Note: the PDK is modified. The flow below ran on IHP SG13G2 with a modified .lib file, in which the cells' delays, pin capacitances and power were randomly rescaled. The results are therefore not those of the original IHP SG13G2. The other PDK files (.lef, .gds, wire RC) are unchanged.

File: src/rtl/inv_rr_scheduler_pkg.sv
// Shared definitions for the round-robin inverter scheduler: FSM state
// encodings and default parameter values.
package inv_rr_scheduler_pkg;

   localparam int DEF_N_REQ = 4;
   localparam int DEF_WIDTH = 8;

   localparam logic [1:0] S_IDLE    = 2'd0;
   localparam logic [1:0] S_COMPUTE = 2'd1;
   localparam logic [1:0] S_RESP    = 2'd2;

endpackage

File: src/rtl/inv_rr_scheduler_rr_pick.sv
// Combinational round-robin picker: first set request at or above ptr,
// wrapping N_REQ-1 -> 0. Reusable by other shared-resource schedulers.
module rr_pick
   import inv_rr_scheduler_pkg::*;
#(
   parameter int N_REQ = DEF_N_REQ,
   parameter int IDW   = $clog2(DEF_N_REQ)
) (
   input  logic [N_REQ-1:0] req,
   input  logic [IDW-1:0]   ptr,
   output logic [N_REQ-1:0] gnt_onehot,
   output logic [IDW-1:0]   gnt_idx,
   output logic             any
);

   logic [IDW:0]   w_sum;
   logic [IDW-1:0] w_cand;

   // Wrap is an explicit subtract of N_REQ, so non-power-of-two N_REQ never
   // produces an index beyond N_REQ-1.
   always_comb begin
      gnt_onehot = '0;
      gnt_idx    = '0;
      any        = 1'b0;
      w_sum      = '0;
      w_cand     = '0;
      for (int k = 0; k < N_REQ; k++) begin
         w_sum = {1'b0, ptr} + (IDW+1)'(k);
         if (w_sum >= (IDW+1)'(N_REQ))
            w_sum = w_sum - (IDW+1)'(N_REQ);
         w_cand = w_sum[IDW-1:0];
         if (!any && req[w_cand]) begin
            any                = 1'b1;
            gnt_onehot[w_cand] = 1'b1;
            gnt_idx            = w_cand;
         end
      end
   end

endmodule

File: src/rtl/inv_rr_scheduler.sv
// Round-robin scheduler sharing one registered WIDTH-bit inverter among
// N_REQ valid/ready requesters; IDLE -> COMPUTE -> RESP per transaction.
module inv_rr_scheduler
   import inv_rr_scheduler_pkg::*;
#(
   parameter  int N_REQ = DEF_N_REQ,
   parameter  int WIDTH = DEF_WIDTH,
   localparam int IDW   = $clog2(N_REQ)
) (
   input  logic                   clk,
   input  logic                   rst,
   input  logic [N_REQ-1:0]       req_valid,
   input  logic [N_REQ*WIDTH-1:0] req_data,
   output logic [N_REQ-1:0]       req_ready,
   output logic                   rsp_valid,
   output logic [WIDTH-1:0]       rsp_data,
   output logic [IDW-1:0]         rsp_id,
   input  logic                   rsp_ready,
   output logic                   busy
);

   logic [1:0]       r_state;
   logic [IDW-1:0]   r_ptr;
   logic [IDW-1:0]   r_win_p0;
   logic [WIDTH-1:0] r_op_p0;
   logic [WIDTH-1:0] r_result_p1;
   logic [IDW-1:0]   r_rsp_id_p1;
   logic             r_rsp_valid_p1;

   logic [N_REQ-1:0] w_gnt;
   logic [IDW-1:0]   w_gnt_idx;
   logic             w_any;
   logic             w_grant_en;
   logic [WIDTH-1:0] w_sel_data;
   logic [IDW-1:0]   w_ptr_next;

   rr_pick #(
      .N_REQ (N_REQ),
      .IDW   (IDW)
   ) u_pick (
      .req        (req_valid),
      .ptr        (r_ptr),
      .gnt_onehot (w_gnt),
      .gnt_idx    (w_gnt_idx),
      .any        (w_any)
   );

   // Grant is gated by rst so no operand appears accepted while reset is held.
   assign w_grant_en = (r_state == S_IDLE) && w_any && !rst;
   assign req_ready  = w_grant_en ? w_gnt : '0;
   assign w_sel_data = req_data[int'(w_gnt_idx)*WIDTH +: WIDTH];
   assign w_ptr_next = (r_win_p0 == IDW'(N_REQ-1)) ? '0 : r_win_p0 + IDW'(1);

   assign rsp_valid = r_rsp_valid_p1;
   assign rsp_data  = r_result_p1;
   assign rsp_id    = r_rsp_id_p1;
   assign busy      = (r_state != S_IDLE);

   always_ff @(posedge clk or posedge rst) begin
      if (rst) begin
         r_state        <= S_IDLE;
         r_ptr          <= '0;
         r_win_p0       <= '0;
         r_op_p0        <= '0;
         r_result_p1    <= '0;
         r_rsp_id_p1    <= '0;
         r_rsp_valid_p1 <= 1'b0;
      end else begin
         case (r_state)
            // p0: capture the winning operand and its index
            S_IDLE: begin
               if (w_any) begin
                  r_op_p0  <= w_sel_data;
                  r_win_p0 <= w_gnt_idx;
                  r_state  <= S_COMPUTE;
               end
            end
            // p1: inverter into the result register
            S_COMPUTE: begin
               r_result_p1    <= ~r_op_p0;
               r_rsp_id_p1    <= r_win_p0;
               r_rsp_valid_p1 <= 1'b1;
               r_state        <= S_RESP;
            end
            S_RESP: begin
               if (rsp_ready) begin
                  r_rsp_valid_p1 <= 1'b0;
                  r_ptr          <= w_ptr_next;
                  r_state        <= S_IDLE;
               end
            end
            default: r_state <= S_IDLE;
         endcase
      end
   end

endmodule

File: config.mk
export PLATFORM = ihp-sg13g2
export DESIGN_NAME = inv_rr_scheduler
export DESIGN_NICKNAME = d
export VERILOG_FILES = /design/src/rtl/inv_rr_scheduler_pkg.sv /design/src/rtl/inv_rr_scheduler_rr_pick.sv /design/src/rtl/inv_rr_scheduler.sv
export SDC_FILE = /design/constraint.sdc
export NUM_CORES = 1
export LEC_CHECK = 0
export BUFFER_PORTS_ARGS = -buffer_cell sg13g2_buf_4
export CAP_MARGIN = 0
export CORE_AREA = 24 24 102 105
export DETAILED_ROUTE_END_ITERATION = 7
export DIE_AREA = 0 0 126 129
export GPL_TIMING_DRIVEN = 0
export LIB_FILES = /design/modified/sg13g2_stdcell_typ_1p20V_25C.lib
export PLACE_DENSITY = 0.7
export REMOVE_ABC_BUFFERS = 1
export SYNTH_ARGS = -nofsm -noshare
export SYNTH_HDL_FRONTEND = slang
export SYNTH_SLANG_ARGS = --single-unit
File: constraint.sdc
create_clock -name clk -period 1.9 [get_ports clk]
set_input_delay 0.19 -clock clk [delete_from_list [all_inputs] [get_ports clk]]
set_output_delay 0.19 -clock clk [all_outputs]
set_load 0.02 [all_outputs]
File: ihp-sg13g2_excerpts/config.mk
# Excerpt of ihp-sg13g2/config.mk
# A value set with ?= is a default, which the design's own settings replace.
export DONT_USE_CELLS += \
sg13g2_lgcp_1 \
sg13g2_sighold \
sg13g2_slgcp_1 \
sg13g2_dfrbp_2
export IO_PLACER_V ?= Metal2
export IO_PLACER_H ?= Metal3
export CORE_MARGIN ?= 17.5
export PLACE_DENSITY ?= 0.65
export MIN_ROUTING_LAYER    ?= Metal2
export MAX_ROUTING_LAYER    ?= Metal5
File: ihp-sg13g2_excerpts/tech.lef
# Excerpt of ihp-sg13g2/lef/sg13g2_tech.lef
LAYER Metal2
  TYPE ROUTING ;
  DIRECTION VERTICAL ;
  PITCH 0.48 ;
  WIDTH 0.20 ;
END Metal2
LAYER Metal3
  TYPE ROUTING ;
  DIRECTION HORIZONTAL ;
  PITCH 0.42 ;
  WIDTH 0.20 ;
END Metal3
LAYER Metal4
  TYPE ROUTING ;
  DIRECTION VERTICAL ;
  PITCH 0.48 ;
  WIDTH 0.20 ;
END Metal4
LAYER Metal5
  TYPE ROUTING ;
  DIRECTION HORIZONTAL ;
  PITCH 0.42 ;
  WIDTH 0.20 ;
END Metal5
# Excerpt of ihp-sg13g2/lef/sg13g2_stdcell.lef
SITE CoreSite
  CLASS CORE ;
  SIZE 0.48 BY 3.78 ;
END CoreSite
File: ihp-sg13g2_excerpts/setRC.tcl
# Excerpt of ihp-sg13g2/setRC.tcl
# kohm/um and pF/um, for estimates until the routed wires are extracted.
set_layer_rc -layer Metal2 -resistance 2.53519E-03 -capacitance 1.69121E-04
set_layer_rc -layer Metal3 -resistance 1.54329E-03 -capacitance 1.82832E-04
set_layer_rc -layer Metal4 -resistance 6.31424E-04 -capacitance 1.66454E-04
set_layer_rc -layer Metal5 -resistance 6.84051E-04 -capacitance 8.57431E-05
set_wire_rc -signal -resistance 2.07259E-03 -capacitance 1.73072E-04
set_wire_rc -clock -resistance 2.48603E-03 -capacitance 1.44812E-04
File: ihp-sg13g2_excerpts/modified/cells.lib
/* modified .lib (not the original values) */
/* An excerpt, not the whole library; the values are the modified ones that the flow read. It holds,
   for a selection of cell families, the type with the most instances after synthesis of the first
   run. It also covers part of the worst setup path after synthesis of the first run. Delay tables
   are given for some arcs of that path, cut to the rows and columns near its slews and loads. Where
   several tables fit an arc's edges, the slowest sets its delay; tables that set no delay on this
   path are left out. Further tables are examples, with their first few index points only. Other
   cells, attributes and tables are omitted. */
/* /design/modified/sg13g2_stdcell_typ_1p20V_25C.lib (modified) */
library (sg13g2_stdcell_typ_1p20V_25C) {
  delay_model : table_lookup;
  capacitive_load_unit (1,pf);
  leakage_power_unit : "1pW";
  time_unit : "1ns";
  voltage_unit : "1V";
  nom_voltage : 1.2;
  power_lut_template (POWER_7x7ds1) {
    variable_1 : input_transition_time;
    variable_2 : total_output_net_capacitance;
  }
  lu_table_template (TIMING_DELAY_7x7ds1) {
    variable_1 : input_net_transition;
    variable_2 : total_output_net_capacitance;
  }
  power_lut_template (passive_POWER_7x1ds1) {
    variable_1 : input_transition_time;
  }
  cell (sg13g2_a22oi_1) {
    area : 10.8486;
    cell_leakage_power : 143.031;
    pin (Y) {
      direction : "output";
      function : "!((A1*A2)+(B1*B2))";
      timing () {
        related_pin : "B1";
        timing_sense : negative_unate;
        timing_type : combinational;
        when : "(A1 * !A2)";
        cell_rise (TIMING_DELAY_7x7ds1) {
          index_1 ("0.0186, 0.0966, 0.174");
          index_2 ("0.001, 0.0234");
          values ( \
            "0.0376281, 0.124928", \
            "0.0578118, 0.14865", \
            "0.071579, 0.171358" \
          );
        }
      }
    }
    pin (A1) {
      direction : "input";
      capacitance : 0.00254496;
    }
    pin (A2) {
      direction : "input";
      capacitance : 0.00253847;
    }
    pin (B1) {
      direction : "input";
      capacitance : 0.00249105;
    }
    pin (B2) {
      direction : "input";
      capacitance : 0.00247262;
    }
  }
  cell (sg13g2_and3_1) {
    area : 12.7008;
    cell_leakage_power : 212.66;
    pin (X) {
      direction : "output";
      function : "(A*B*C)";
      timing () {
        related_pin : "A";
        timing_sense : positive_unate;
        timing_type : combinational;
        cell_rise (TIMING_DELAY_7x7ds1) {
          index_1 ("0.0186, 0.0966, 0.174");
          index_2 ("0.001, 0.0234");
          values ( \
            "0.0701223, 0.129096", \
            "0.094926, 0.154298", \
            "0.112982, 0.173552" \
          );
        }
      }
    }
    pin (A) {
      direction : "input";
      capacitance : 0.00174965;
    }
    pin (B) {
      direction : "input";
      capacitance : 0.00173494;
    }
    pin (C) {
      direction : "input";
      capacitance : 0.00174051;
    }
  }
  cell (sg13g2_buf_16) {
    area : 45.36;
    cell_leakage_power : 2272.04;
    pin (X) {
      direction : "output";
      function : "A";
      timing () {
        related_pin : "A";
        timing_sense : positive_unate;
        timing_type : combinational;
        cell_rise (TIMING_DELAY_7x7ds1) {
          index_1 ("0.0186, 0.0966");
          index_2 ("0.001, 0.3744");
          values ( \
            "0.0638053, 0.148134", \
            "0.106715, 0.192405" \
          );
        }
      }
    }
    pin (A) {
      direction : "input";
      capacitance : 0.0134694;
    }
  }
  cell (sg13g2_dfrbpq_1) {
    area : 48.9888;
    cell_leakage_power : 556.462;
    pin (Q) {
      direction : "output";
      function : "IQ";
      timing () {
        related_pin : "CLK";
        timing_sense : non_unate;
        timing_type : rising_edge;
        cell_rise (TIMING_DELAY_7x7ds1) {
          index_1 ("0.0186, 0.0966, 0.174");
          index_2 ("0.001, 0.0234, 0.039");
          values ( \
            "0.123486, 0.175029, 0.209249", \
            "0.153168, 0.205165, 0.239476", \
            "0.173446, 0.225348, 0.25965" \
          );
        }
      }
    }
    pin (CLK) {
      direction : "input";
      capacitance : 0.00268659;
      internal_power () {
        rise_power (passive_POWER_7x1ds1) {
          index_1 ("0.0186, 0.0966, 0.174");
          values ( \
            "0.0162388, 0.0156709, 0.0157097" \
          );
        }
      }
    }
    pin (D) {
      direction : "input";
      capacitance : 0.00137703;
    }
    pin (RESET_B) {
      direction : "input";
      capacitance : 0.00493406;
    }
    ff (IQ,IQN) {
      clear : "RESET_B'";
      clocked_on : "CLK";
      next_state : "D";
    }
  }
  cell (sg13g2_inv_1) {
    area : 5.4432;
    cell_leakage_power : 85.0543;
    pin (Y) {
      direction : "output";
      function : "!(A)";
      timing () {
        related_pin : "A";
        timing_sense : negative_unate;
        timing_type : combinational;
        cell_rise (TIMING_DELAY_7x7ds1) {
          index_1 ("0.0186, 0.0966");
          index_2 ("0.001, 0.0234");
          values ( \
            "0.0146009, 0.0602768", \
            "0.0282817, 0.0904391" \
          );
        }
      }
    }
    pin (A) {
      direction : "input";
      capacitance : 0.00209324;
    }
  }
  cell (sg13g2_mux2_1) {
    area : 18.144;
    cell_leakage_power : 362.118;
    pin (X) {
      direction : "output";
      function : "(!S*A0)+(S*A1)";
      timing () {
        related_pin : "S";
        timing_sense : negative_unate;
        timing_type : combinational;
        when : "(A0 * !A1)";
        cell_fall (TIMING_DELAY_7x7ds1) {
          index_1 ("0.0186, 0.0966");
          index_2 ("0.001, 0.0234");
          values ( \
            "0.146923, 0.216965", \
            "0.182312, 0.252277" \
          );
        }
      }
      internal_power () {
        related_pin : "S";
        rise_power (POWER_7x7ds1) {
          index_1 ("0.0186, 0.0966, 0.174");
          index_2 ("0.001, 0.0234, 0.039");
          values ( \
            "0.00816909, 0.00851163, 0.00853638", \
            "0.00808689, 0.00841206, 0.00846462", \
            "0.00805881, 0.00832026, 0.0083757" \
          );
        }
      }
    }
    pin (A0) {
      direction : "input";
      capacitance : 0.00286397;
    }
    pin (A1) {
      direction : "input";
      capacitance : 0.00297115;
    }
    pin (S) {
      direction : "input";
      capacitance : 0.00520182;
    }
  }
  cell (sg13g2_nand2_1) {
    area : 7.2576;
    cell_leakage_power : 104.807;
    pin (Y) {
      direction : "output";
      function : "!(A*B)";
      timing () {
        related_pin : "A";
        timing_sense : negative_unate;
        timing_type : combinational;
        cell_rise (TIMING_DELAY_7x7ds1) {
          index_1 ("0.0186, 0.0966, 0.174");
          index_2 ("0.001, 0.0234, 0.039");
          values ( \
            "0.0159026, 0.0608022, 0.0910672", \
            "0.0305939, 0.0906591, 0.122004", \
            "0.0379255, 0.114316, 0.149404" \
          );
        }
      }
    }
    pin (A) {
      direction : "input";
      capacitance : 0.00202015;
    }
    pin (B) {
      direction : "input";
      capacitance : 0.00208468;
    }
  }
  cell (sg13g2_nor2_1) {
    area : 7.2576;
    cell_leakage_power : 80.4358;
    pin (Y) {
      direction : "output";
      function : "!(A+B)";
      timing () {
        related_pin : "A";
        timing_sense : negative_unate;
        timing_type : combinational;
        cell_rise (TIMING_DELAY_7x7ds1) {
          index_1 ("0.0186, 0.0966");
          index_2 ("0.001, 0.0234, 0.039");
          values ( \
            "0.0385921, 0.159084, 0.24168", \
            "0.0603618, 0.187717, 0.270591" \
          );
        }
      }
    }
    pin (A) {
      direction : "input";
      capacitance : 0.00231092;
    }
    pin (B) {
      direction : "input";
      capacitance : 0.00221849;
    }
  }
  cell (sg13g2_o21ai_1) {
    area : 9.072;
    cell_leakage_power : 136.771;
    pin (Y) {
      direction : "output";
      function : "!((A1+A2)*B1)";
      timing () {
        related_pin : "A1";
        timing_sense : negative_unate;
        timing_type : combinational;
        cell_fall (TIMING_DELAY_7x7ds1) {
          index_1 ("0.0186, 0.0966");
          index_2 ("0.001, 0.0234");
          values ( \
            "0.0417084, 0.127246", \
            "0.065891, 0.158899" \
          );
        }
      }
      internal_power () {
        related_pin : "B1";
        rise_power (POWER_7x7ds1) {
          index_1 ("0.0186, 0.0966, 0.174");
          index_2 ("0.001, 0.0234, 0.039");
          values ( \
            "0.0022785, 0.00296946, 0.0029592", \
            "0.00207216, 0.00265191, 0.00270434", \
            "0.00227165, 0.00245729, 0.00264074" \
          );
        }
      }
    }
    pin (A1) {
      direction : "input";
      capacitance : 0.00313554;
    }
    pin (A2) {
      direction : "input";
      capacitance : 0.00310676;
    }
    pin (B1) {
      direction : "input";
      capacitance : 0.00298496;
    }
  }
  cell (sg13g2_or2_1) {
    area : 9.072;
    cell_leakage_power : 152.81;
    pin (X) {
      direction : "output";
      function : "(A+B)";
      timing () {
        related_pin : "A";
        timing_sense : positive_unate;
        timing_type : combinational;
        cell_rise (TIMING_DELAY_7x7ds1) {
          index_1 ("0.0186, 0.0966, 0.174");
          index_2 ("0.001, 0.0234");
          values ( \
            "0.043966, 0.095426", \
            "0.0729537, 0.124822", \
            "0.0916477, 0.144194" \
          );
        }
      }
    }
    pin (A) {
      direction : "input";
      capacitance : 0.001975;
    }
    pin (B) {
      direction : "input";
      capacitance : 0.0018377;
    }
  }
  cell (sg13g2_xor2_1) {
    area : 14.5152;
    cell_leakage_power : 201.451;
    pin (X) {
      direction : "output";
      function : "(A^B)";
      timing () {
        related_pin : "A";
        timing_sense : non_unate;
        timing_type : combinational;
        cell_rise (TIMING_DELAY_7x7ds1) {
          index_1 ("0.0186, 0.0966, 0.174");
          index_2 ("0.001, 0.0234");
          values ( \
            "0.0499173, 0.162067", \
            "0.0742387, 0.190202", \
            "0.0891225, 0.213886" \
          );
        }
      }
    }
    pin (A) {
      direction : "input";
      capacitance : 0.00430895;
    }
    pin (B) {
      direction : "input";
      capacitance : 0.00385171;
    }
  }
}
# results with the modified .lib
* Cells and area after synthesis of the first run, for the excerpt's cell types *
instances and area
  cell                           count  area (um^2)
  dfrbpq_1                       25     1,224.7
  o21ai_1                        23     208.7
  nand2_1                        13     94.3
  mux2_1                         12     217.7
  inv_1                          12     65.3
  a22oi_1                        8      86.8
  nor2_1                         8      58.1
  or2_1                          4      36.3
  buf_16                         2      90.7
  and3_1                         2      25.4
  xor2_1                         1      14.5
  types not in the excerpt (16)  36     448.2
  all cells                      146    2,570.7

* Cell delays on the worst setup path before layout of the first run *
Ideal clock, no wire load.

start of the path
  path type = in2reg
  arrival at the input port = 0.1900 ns

arc by arc
  cell      timing arc  edges         slew at the input (ns)  fanout  load (pF)  cell delay (ns)
  buf_16    A -> X      rise -> rise  0.0000                  10      0.0277     0.0596
  o21ai_1   A1 -> Y     rise -> fall  0.0228                  1       0.0024     0.0484
  a221oi_1  B1 -> Y     fall -> rise  0.0316                  1       0.0069     0.1008
  buf_8     A -> X      rise -> rise  0.1020                  7       0.0451     0.1288
  buf_16    A -> X      rise -> rise  0.0445                  10      0.0461     0.0883
  mux2_1    S -> X      rise -> fall  0.0302                  1       0.0024     0.1565
  a22oi_1   B1 -> Y     fall -> rise  0.0350                  1       0.0031     0.0500
  o21ai_1   B1 -> Y     rise -> fall  0.0451                  1       0.0014     0.0354

at the end point
  arrival time = 0.8578 ns
  data required time = 1.8053 ns
  setup slack = 0.9475 ns

# results with the modified .lib
==> flow_results.org, run 1 <==
** Status
- Status :: completed

** Floorplan
- Initial Utilization :: 0.437
- For this design the top-level I/O count stands at between 50 and 60.
- Chip Height :: 129 µm
- The floorplan step defined a core boundary enclosing 0.00588 mm².
- Across the placement rows, the number of tap cells is 0.
- The floorplan has 20 rows.
- In this run the horizontal extent of the chip is 126 µm.
- Die Footprint :: approximately 0.016 mm²

** GRT
- First-pass GRT wire length :: 8.69 mm
- Busiest grt layer :: Metal2
- Metal2 track demand over resource :: 0.132
- Metal3 GRT Util :: 0.0717
- Entering global routing, the biggest net connects 9 pins.
- The total overflow left after global routing is 0.
- Number of antenna violations at the first check in global routing :: 0
- In the global route stage, Metal4 resource usage came out at 0.
- The number of global-route vias before repair is 1288.
- All-Layer GR Usage :: 0.0489

** Synth
- The share of the Yosys chip area taken by registers is 0.476.
- Summed over all instances, the cell type with the most area after synthesis is sg13g2_dfrbpq_1.
- After technology mapping, the gate count stands at 146.
- Yosys warnings :: 1
- Cell area after synthesis :: 0.00257 mm²
- Of the post-synthesis cell area, the dominant cell type holds 0.476.
- After synthesis, the cell types taking the most area are sg13g2_dfrbpq_1 48%, sg13g2_mux2_1 8.5%, sg13g2_o21ai_1 8.1%, sg13g2_mux2_2 4.7%, sg13g2_nand2_1 3.7%.
- Mapped Avg Cell Area :: 17.6 µm²
- Number of unique standard cell types used by synthesis :: 27
- Counting flops and latches in the post-synthesis netlist gives 25.

** Setup path
- Series of cell instances along the critical path :: or2_1 > o21ai_1 > a221oi_1 > buf_1 > buf_1 > mux2_2 > a22oi_1 > o21ai_1
- CP Data Arrival Time :: about 1.6 ns
- The critical path contains buffers and inverters numbering 2 combined.
- Reg2Reg Depth :: 8
- In this run the worst path has a maximum fanout of 8.
- Crit Reg-Reg Startpoint :: r_ptr[0]$_DFFE_PP0P_
- The worst register-to-register path ends at r_op_p0[3]$_DFFE_PP0P_.
- Endpoint required time on the critical path :: 2.03 ns
- The worst setup path is captured at a flip-flop.
- Startpoint-to-endpoint class of the critical path :: flip-flop to flip-flop
- The slowest stage of the critical path is the sg13g2_buf_1 cell.
- Slowest cell delay on critical path :: 0.29 ns
- STA classifies the critical path startpoint as a flip-flop.
- Crit-path leading delay family :: buffers and inverters
- Flop-to-flop setup slack :: 0.44 ns

** Layout
- Area Overhead vs Synth :: 31.8%
- The number of antenna diodes in the final layout is 0.
- Share of cells above drive strength 1 :: 0.332
- Final #Nets :: 249

** Placed design
- Port bufs :: 54
- At the end of routability-driven placement, the weighted congestion stood at 0.573.
- Detailed placer's ending HPWL :: 4.72 mm

** STA
- For this run, the top clock speed supported by timing is 683 MHz.
- For the pin with the worst max-slew slack, the measured transition is 0.247 ns.
- The number of max-slew violations in the final report was 0.
- Worst slack on hold paths :: ~0.13 ns
- Number of setup violations in the final report :: 0
- Between clock sinks in the finished design, the worst skew comes to 0.00501 ns.
- The number of max-fanout violations in the final report came to 0.
- Of the available clock period, the critical path in the final layout requires 0.771.
- Adding up every negative setup slack in the final design gives 0 ns.
- The worst pin sits at a relative slew slack of 0.902.
- Final Critical Period :: 1.46 ns
- RSZ-0062 raised after global routing :: false
- The count of final hold-check violations was 0.

** Clock network
- Post-CTS Setup Bufs :: 0
- The tree is rooted in a sg13g2_buf_4.
- Clock Tree Buf Depth :: 2
- TritonCTS built the clock tree.
- H-Tree Level Count :: 2
- Total clock buffers created by CTS :: 5
- After clock tree synthesis, the clock-pin slew on the worst setup and hold paths is 0.05 ns.
- CTS saw 25 sinks.
- Hold repair after CTS inserted 0 buffers.
- Latest clock arrival within the worst-skew pair :: between 0.2 and 0.25 ns
- Once the clock tree was built, the resizer swapped 0 gates to a different size.

** Routing
- Routed wire length :: 5.54 mm
- After detailed routing, the number of remaining DRC violations is 0.
- For this run, the detailed router's first-pass iteration total came to 4.
- Post-route ant nets :: 0
- The detailed router placed 1210 vias in this run.
- Using the TritonRoute via totals, the vias-per-cell ratio works out to 5.73.
- For this block, the initial DRC count from the detailed router was 80.
- After detailed routing, the average wire length per cell comes to about 26 µm.

** Hold path
- Path category of the worst min-delay check :: input port to flip-flop
- Worst Hold Launch :: rsp_ready
- For hold timing, the worst endpoint is r_state[1]$_DFFE_PP0P_.
- The worst hold path passes through 2 cells.

** Power
- The analysis attributes to cell leakage a power of 171 nW.
- Largest voltage drop on the vdd net :: 10.1 mV
- Power spread over the standard cell area amounts to between 800 and 900 mW/mm².

** Flow run
- Total of max-cap violations :: 0
worst reg2reg max path, stage delays in order, from the launching register on:
cell	delay (ns)
sg13g2_dfrbpq_1	0.20
sg13g2_or2_1	0.10
sg13g2_o21ai_1	0.05
sg13g2_a221oi_1	0.14
sg13g2_buf_1	0.24
sg13g2_buf_1	0.29
sg13g2_mux2_2	0.25
sg13g2_a22oi_1	0.06
sg13g2_o21ai_1	0.05
synthesized netlist by cell type (all sizes together):
library cell and count:
nand2b 3, buf 8, and3 2, nor2b 2
a21oi 7, xor2 1, and2 2, nand3b 1
a21o 3, and4 1, nand2 13, nor2 9
nor4 2, or2 4, o21ai 23, mux2 18
dfrbpq 25, a22oi 8, a221oi 2, inv 12
where the power goes:
part / total, mW / internal, mW / switching, mW
sequential: 1.69 / 1.59 / 0.103
combinational: 0.901 / 0.500 / 0.400
clock: 0.292 / 0.184 / 0.107
total: 2.88 / 2.27 / 0.611
per-stage QoR:
stage | power (mW) | instances | util | cell area, µm² | setup WS (ns)
6_report | 2.88 | 211 | 0.577 | 3390 | 0.436
5_1_grt | 3.03 | 211 | 0.577 | 3390 | 0.310
4_1_cts | 2.90 | 211 | 0.577 | 3390 | 0.412
3_5_place_dp | 2.62 | 203 | 0.557 | 3270 | 0.240
3_3_place_gp | 2.56 | 192 | 0.543 | 3190 | 0.396
2_1_floorplan | 2.22 | 138 | - | 2410 | 0.609
layer usage:
| layer | routed length [µm] | up-vias | part of all wire |
|---|---|---|---|
| Metal5 | 15 | - | 0.0027 |
| Metal4 | 51 | 2 | 0.0092 |
| Metal3 | 2400 | 16 | 0.43 |
| Metal2 | 3080 | 535 | 0.55 |
| Metal1 | - | 657 | - |
layout by cell type, fill, tap and decap left out:
| cell type | n |
|---|---|
| sg13g2_o21ai_1 | 23 |
| sg13g2_a21oi_1 | 7 |
| sg13g2_dfrbpq_1 | 25 |
| sg13g2_buf_4 | 62 |
| sg13g2_nor2_2 | 1 |
| sg13g2_nor4_1 | 2 |
| sg13g2_mux2_2 | 6 |
| sg13g2_or2_1 | 4 |
| sg13g2_nand2_1 | 13 |
| sg13g2_a22oi_1 | 8 |
| sg13g2_a21o_1 | 3 |
| sg13g2_nor2b_1 | 1 |
| sg13g2_nor2b_2 | 1 |
| sg13g2_mux2_1 | 12 |
| sg13g2_and4_1 | 1 |
| sg13g2_and3_1 | 2 |
| sg13g2_inv_1 | 12 |
| sg13g2_nand2b_1 | 3 |
| sg13g2_xor2_1 | 1 |
| sg13g2_buf_1 | 11 |
| sg13g2_and2_1 | 2 |
| sg13g2_nand3b_1 | 1 |
| sg13g2_nor2_1 | 8 |
| sg13g2_a221oi_1 | 2 |
registers in the layout (all words and copies together) (netlist names):
signal / flops
rsp_data: 8
rsp_id: 2
r_op_p0: 8
rsp_valid: 1
r_win_p0: 2
r_ptr: 2
r_state: 2
cells by family (layout without fill, tap and decap cells):
group	count (synthesis)	after routing	synth area share
simple gates	39	39	0.133
mux	18	18	0.131
flops	25	25	0.476
xor+xnor	1	1	0.00565
compound gates	43	43	0.166
buf+inv	20	85	0.0882
area by class of cell:
| class | count | area (µm²) |
|---|---|---|
| fill | 335 | 2490 |
| timing repair buffer | 65 | 864 |
| clock buffer | 8 | 116 |
| inverter | 12 | 65.3 |
| multi-input combinational | 101 | 1120 |
| sequential | 25 | 1220 |
how the worst max path moves through the flow:
stage                    startpoint                endpoint  slack [ns]  depth (start not counted)
6_report       r_ptr[0]$_DFFE_PP0P_  r_op_p0[3]$_DFFE_PP0P_        0.44                          8
5_1_grt        r_ptr[0]$_DFFE_PP0P_  r_op_p0[6]$_DFFE_PP0P_        0.31                          8
2_1_floorplan  r_ptr[0]$_DFFE_PP0P_  r_op_p0[2]$_DFFE_PP0P_        0.61                          6
4_1_cts        r_ptr[0]$_DFFE_PP0P_  r_op_p0[4]$_DFFE_PP0P_        0.41                          8
3_3_place_gp           req_valid[3]  r_op_p0[4]$_DFFE_PP0P_        0.40                          6
3_5_place_dp           req_valid[3]  r_op_p0[4]$_DFFE_PP0P_        0.24                          9
Power figures use the tool's default switching activity.
==> run 2: changes to the inputs <==
==> constraint.sdc (replaced) <==
create_clock -name clk -period 1.4 [get_ports clk]
set_input_delay 0.14 -clock clk [delete_from_list [all_inputs] [get_ports clk]]
set_output_delay 0.14 -clock clk [all_outputs]
set_load 0.02 [all_outputs]
# results with the modified .lib
==> run 2 against run 1 <==
  * Largest power group unchanged
  * Critical endpoint is now r_op_p0[4]$_DFFE_PP0P_
  * Count of clock-buffer cells in the layout unchanged
  * Sequential share of layout area is 0.096 points lower
  * First-iteration DRC count rose by 18%
  * Flip-flop and latch count is the same
  * Critical path type unchanged
  * Worst setup slack worse by 0.34 ns
==> flow_results.org, run 2 (synthesis results as in run 1) <==
** STA
- FMAX :: just under 800 MHz
- The number of max-fanout violations in the final report was 0.
- Number of hold-slack violations in the final timing report :: 0
- Number of setup violations in the final report :: 0
- Measured against its own limit, the worst slew margin works out to 0.902.
- Final setup TNS :: 0 ns
- Subtracting the final worst setup slack from the clock period gives 1.30 ns.
- Setup repair after global routing left no endpoint under its margin.
- Across the routed clock network, the largest skew measured is ~0.0050 ns.
- Worst Max-Slew Pin Slew :: ~0.25 ns
- Hold is met by a little over 0.08 ns.
- Final number of max-transition violations :: 0
- Final period utilization :: 0.929

** Clock network
- Sink count of the clock tree :: 25
- Clock-pin slew was measured on the worst setup and hold paths at about 0.05 ns.
- In this run the number of H-tree levels came out at 2.
- TritonCTS built the clock tree.
- Total clock buffers created by CTS :: 5
- Counting along the longest clock path gives a buffer depth of 2.
- CTS root buffer :: sg13g2_buf_4
- For the worst-skew pair, the clock arrives at the later sink with an insertion delay of approximately 0.22 ns.

** GRT
- After global routing the overflow that remains totals 0.
- In the global route stage, Metal3 resource usage came out at 0.0717.
- Metal4 Resource Use GR :: 0
- Metal2 track demand over resource :: 0.131
- Entering global routing, the biggest net connects 9 pins.
- The number of antenna violations at the first check in global routing is 0.
- All-Layer GR Usage :: 0.0487
- The global routing stage identified its most utilized layer as Metal2.
- First-pass GRT wire length :: roughly 8.7 mm
- Number of global-route vias before repair :: 1288

** Flow run
- Across the run, the number of max-cap violations was 0.

** Layout
- Final std cells w/o fill :: 211
- The net count of the finished layout is 249.
- In the layout the commonest cells are 63 x sg13g2_buf_4, 25 x sg13g2_dfrbpq_1, 23 x sg13g2_o21ai_1.
- 0 antenna diodes ended up in the layout.
- The library cell used most frequently in the layout, excluding fill and tap cells, is sg13g2_buf_4.
- Of the cells placed in the final design, the portion with a size suffix greater than 1 is 0.341.
- From synthesis to final layout, the design area changed by 32.2%.
- FILL cells :: 337
- Area of combinational cells with multiple inputs :: 0.00112 mm²
- Sequential cell area :: 0.00122 mm²

** Status
- Status :: completed

** Floorplan
- Number of well taps :: 0
- Initial Utilization :: 0.437
- The die covers 0.0163 mm².
- I/O pin count :: 55
- Chip Height :: 129 µm
- Core Rows :: 20
- Area of the placeable core :: 0.00588 mm²
- Measured along the x axis, the die boundary spans 126 µm.

** Hold path
- Path category of the worst min-delay check :: input port to flip-flop

** Routing
- Total iterations of the first detailed-routing run :: 4
- The routed layout has 1218 vias.
- For this block, the routed nets add up to 5.56 mm of wire.
- Count of unresolved DRC violations after routing :: 0
- Dividing the detail-routed wire length by the instance count gives around 26 µm.
- Post-route ant nets :: 0
- Drt initial violations :: 94
- Vias per std cell :: about 5.8

** Setup path
- Endpoint required time on the critical path :: 1.53 ns
- Count of buffering cells on the critical path with inverters included :: 2
- On the critical path, the stage with the largest delay is an instance of sg13g2_mux2_2.
- CP Data Arrival Time :: roughly 1.4 ns
- The largest single stage delay on the critical path is ~0.22 ns.
- Kind of end point of the critical path :: flip-flop
- STA classifies the critical path startpoint as a flip-flop.
- Series of cell instances along the critical path :: or2_1 > o21ai_1 > a221oi_1 > buf_4 > buf_2 > mux2_2 > a22oi_1 > o21ai_1
- In this run the worst path has a maximum fanout of 8.
- The kind of cell with the highest combined delay along the critical path is buffers and inverters.
- Counting stages on the worst path, the most repeated cell is sg13g2_o21ai_1.
- Startpoint-to-endpoint class of the critical path :: flip-flop to flip-flop

** Power
- Power spread over the standard cell area amounts to 1150 mW/mm².
- IR analysis of the VDD net gives a maximum drop of 13.7 mV.
- The analysis attributes to cell leakage a power of roughly 170 nW.

** Placed design
- Detailed placer's ending HPWL :: 4.72 mm
- Counting tap cells, the placed design contains a total of 203 instances.
- Routability-driven placement finished with a final weighted congestion of 0.573.
- Port bufs :: 54
## run 2: through the flow
stage | instance area, µm² | power (mW) | worst slack [ns] | utilization
6_report | 3400 | 3.92 | 0.0990 | 0.578
3_3_place_gp | 3190 | 3.47 | -0.0711 | 0.543
5_1_grt | 3400 | 4.12 | 0.0189 | 0.578
4_1_cts | 3390 | 3.94 | 0.0741 | 0.577
3_5_place_dp | 3270 | 3.56 | -0.210 | 0.557
2_1_floorplan | 2410 | 3.02 | 0.109 | -
## run 2: per-layer routing
layer / part of all wire / vias up / wire length (µm)
Metal5: 0.0027 / - / 15
Metal4: 0.011 / 2 / 62
Metal1: - / 656 / -
Metal3: 0.43 / 23 / 2420
Metal2: 0.55 / 537 / 3060
## run 2: final cells by class
class,count,share of cell area
clock buffers,8,0.0342
inverters,12,0.0192
multi-input cells,101,0.329
flip-flops and latches,25,0.360
repair buffers,65,0.257
## run 2: path summary, 6_finish.rpt
kind                                             start                 endpoint  slack, ns  depth (start not counted)
worst min register to register  r_op_p0[4]$_DFFE_PP0P_  rsp_data[4]$_DFFE_PP0P_       0.22                          1
worst max-delay path              r_ptr[0]$_DFFE_PP0P_   r_op_p0[4]$_DFFE_PP0P_        0.1                          8
max in group asynchronous                          rst  rsp_data[5]$_DFFE_PP0P_       0.79                          4
worst min-delay path                         rsp_ready   r_state[1]$_DFFE_PP0P_       0.08                          2
min in group asynchronous                          rst    rsp_id[0]$_DFFE_PP0P_       0.29                          3
worst max register to register    r_ptr[0]$_DFFE_PP0P_   r_op_p0[4]$_DFFE_PP0P_        0.1                          8
## run 2: power breakdown
group	switching (mW)	internal, mW
Sequential	0.140	2.15
Clock	0.146	0.250
Combinational	0.545	0.690
Total	0.831	3.09
## run 2: worst reg2reg max path, delay by kind of cell, from the launching register on
| kind | cells | stage delay (ns) |
|---|---|---|
| multiplexers | 1 | 0.22 |
| buffers and inverters | 2 | 0.37 |
| AND/OR/NAND/NOR | 1 | 0.10 |
| flip-flops | 1 | 0.20 |
| AO/OA/AOI/OAI | 4 | 0.31 |
## run 2: repair_timing
action,4_1_cts,5_1_grt
hold buffers,0,0
resized for setup,2,1
setup buffers,0,0
endpoints found under the setup margin,4,2
==> run 3: changes to the inputs <==
--- a/config.mk
+++ b/config.mk
@@ -13,7 +13,6 @@
 export GPL_TIMING_DRIVEN = 0
 export LIB_FILES = /design/modified/sg13g2_stdcell_typ_1p20V_25C.lib
 export PLACE_DENSITY = 0.7
-export REMOVE_ABC_BUFFERS = 1
 export SYNTH_ARGS = -nofsm -noshare
 export SYNTH_HDL_FRONTEND = slang
 export SYNTH_SLANG_ARGS = --single-unit
# results with the modified .lib
==> run 3 against run 2 <==
  * Die area unchanged
  * Core utilization rose by 2.1 points
  * Count of clock-buffer cells in the layout unchanged
  * Via count rose by 0.74%
  * Highest routed layer is now Metal4
==> flow_results.org, run 3 (synthesis results as in run 1) <==
** Status
- The run finished with clean final reports.

** Setup path
- The critical path runs through a total of 9 cells.
- Cell seen most often among critical-path stages :: sg13g2_o21ai_1
- Flop-to-flop setup slack :: 0.17 ns
- CP Data Arrival Time :: 1.36 ns
- Slowest cell delay on critical path :: roughly 0.21 ns
- Kind of end point of the critical path :: flip-flop
- Standard cell with the maximum stage delay on the critical path :: sg13g2_dfrbpq_1
- STA classifies the critical path startpoint as a flip-flop.
- Count of buffering cells on the critical path with inverters included :: 3
- For the worst setup path, the data required time is 1.52 ns.
- Reg2Reg Depth :: 9
- Tracing the worst setup path back leads to its startpoint at r_ptr[1]$_DFFE_PP0P_.
- Startpoint-to-endpoint class of the critical path :: flip-flop to flip-flop
- Series of cell instances along the critical path :: or2_1 > o21ai_1 > a221oi_1 > buf_8 > buf_16 > buf_2 > mux2_1 > a22oi_1 > o21ai_1
- Crit Reg-Reg Startpoint :: r_ptr[1]$_DFFE_PP0P_
- Maximum fanout along the worst path :: 8
- Crit-path leading delay family :: buffers and inverters

** GRT
- First-pass GRT wire length :: between 8 and 9 mm
- The total overflow left after global routing is 0.
- The number of antenna violations at the first check in global routing was 0.
- All-Layer GR Usage :: 0.0477
- Maximum number of pins on one net before global-route repair :: 9
- Number of global-route vias before repair :: 1331

** Power
- The internal portion of the total power is approximately 3.2 mW.
- For this design the total switching power over the nets is 840 µW.
- IR analysis of the VDD net gives a maximum drop of 10.5 mV.
- Dividing total power by cell area gives a power density of 1150 mW/mm².
- Of the total power, the share spent switching nets is 0.208.
- Proportion of power drawn by flip-flops and latches :: 0.566
- Share of power burned in the clock network :: 0.097
- Combinational share of power :: 0.337
- Summed over all cells, the static leakage comes to approximately 170 nW.
- Total power :: 4.04 mW

** Layout
- Share of cells above drive strength 1 :: 0.352
- Final #Nets :: ~250
- Most frequent standard cell in the layout excluding fill and tap cells :: sg13g2_buf_4
- The layout has 323 filler cells.
- Area Overhead vs Synth :: 37.0%
- Leaving out fill and tap cells, the most frequent cells in the layout are 62 x sg13g2_buf_4, 25 x sg13g2_dfrbpq_1, 23 x sg13g2_o21ai_1.
- Sequential cell area :: 0.00122 mm²
- Number of antenna cells inserted :: 0
- At the end of the flow the core is filled with cells to 0.599.
- Area of combinational cells with multiple inputs :: 0.00112 mm²

** Flow run
- The tool flagged a number of max-cap violations equal to 0.

** Routing
- For this block, the routed nets add up to 5.56 mm of wire.
- Detailed routing inserted a total of 1227 vias.
- Vias per std cell :: 5.68
- In the routed design, unresolved DRC markers number 0.
- Total iterations of the first detailed-routing run :: 4
- Dividing the detail-routed wire length by the instance count gives ~26 µm.
- The first routing iteration left 97 violations.
- Post-route ant nets :: 0

** Placed design
- Summed over all nets, the half-perimeter wirelength after detailed placement is 4.82 mm.
- Placer congestion estimate :: 0.542
- Port bufs :: 53

** STA
- RSZ-0062 raised after global routing :: false
- Dividing the final minimum period by the clock period gives 0.881.
- The number of max-slew violations in the final report came to 0.
- Number of setup violations in the final report :: 0
- At the pin with the least slew margin, the transition time is 0.244 ns.
- The number of max-fanout violations in the final report came to 0.
- For this run, the top clock speed supported by timing is 811 MHz.
- Between clock sinks in the finished design, the worst skew comes to 0.00294 ns.
- The worst path needs 1.23 ns of the cycle, external delays included.
- In this run the tightest slew margin relative to its limit is 0.903.
- Number of hold-slack violations in the final timing report :: 0

** Clock network
- Once the clock tree was built, the setup fixing pass inserted 0 buffers.
- The clock drives 25 sinks.
- TritonCTS built the clock tree.
- Clock Tree Buf Depth :: 2
- CTS root buffer :: sg13g2_buf_4
- Latest clock arrival within the worst-skew pair :: 0.21 ns
- Counting the buffers created by CTS gives 5.
- Register clock-pin slew on the reported worst setup and hold paths :: approximately 0.05 ns
- H-Tree Level Count :: 2

** Floorplan
- Core Rows :: 20
- Initial Utilization :: 0.437
- Across the placement rows, the number of tap cells is 0.
- In this run the vertical extent of the chip is 129 µm.
- Area of the placeable core :: 0.00588 mm²
- Floorplan die width :: roughly 130 µm
- 55 I/O pins were placed.
- Die Footprint :: 0.0163 mm²

** Hold path
- Along the worst hold path, the cell count comes to 2.
- Path category of the worst min-delay check :: input port to flip-flop
- In this run the most critical hold path is launched from rsp_ready.

** Synth
- The number of nets handed over by synthesis was about 190.
==> run 3: changes by cell type in the layout (fill, tap and decap cells not counted) <==
cell and delta:
sg13g2_buf_1 +1, sg13g2_buf_16 +2, sg13g2_buf_8 +1, sg13g2_buf_4 -1, sg13g2_buf_2 +2
==> run 3: routing by layer <==
metal	wire, µm	track usage	vias up
Metal4	38	0	0
Metal2	3080	0.122	549
Metal1	-	-	670
Metal5	0	0	-
Metal3	2440	0.0750	8
==> run 3: path summary, 6_finish.rpt <==
kind	to
max in group asynchronous	r_win_p0[0]$_DFFE_PP0P_
max reg2reg	r_op_p0[1]$_DFFE_PP0P_
min reg2reg	rsp_data[2]$_DFFE_PP0P_
max	r_op_p0[1]$_DFFE_PP0P_
min	r_state[1]$_DFFE_PP0P_
min in group asynchronous	rsp_valid$_DFFE_PP0P_
==> run 3: per-stage QoR <==
stage	instances	TNS (ns)	area [µm²]	hold WS, ns	worst slack [ns]
3_5_place_dp	208	-0.0538	3410	0.210	-0.0183
3_3_place_gp	199	0	3340	0.208	0.360
6_report	216	0	3520	0.0811	0.167
5_1_grt	216	0	3520	0.0726	0.0617
4_1_cts	216	0	3520	0.0769	0.0756
2_1_floorplan	146	0	2570	0.200	0.468
==> run 3: timing repair <==
action                                  4_1_cts  5_1_grt
endpoints found under the setup margin        0        5
hold buffers                                  0        0
resized for setup                             0        1
==> run 3: cell type report <==
class | count | share of cell area
inverter | 12 | 0.0185
multi-input combinational | 101 | 0.318
buffer | 8 | 0.0458
timing repair buffer | 62 | 0.237
clock buffer | 8 | 0.0330
sequential | 25 | 0.348
==> run 3: power by group through the flow <==
| stage | registers [mW] | clock network [mW] | logic, mW |
|---|---|---|---|
| after floorplan | 2.36 | 0 | 0.790 |
| after global placement | 2.30 | 0 | 1.30 |
| after detailed placement | 2.31 | 0 | 1.38 |
| after CTS | 2.29 | 0.400 | 1.38 |
| after global routing | 2.32 | 0.428 | 1.49 |
| final | 2.28 | 0.390 | 1.36 |
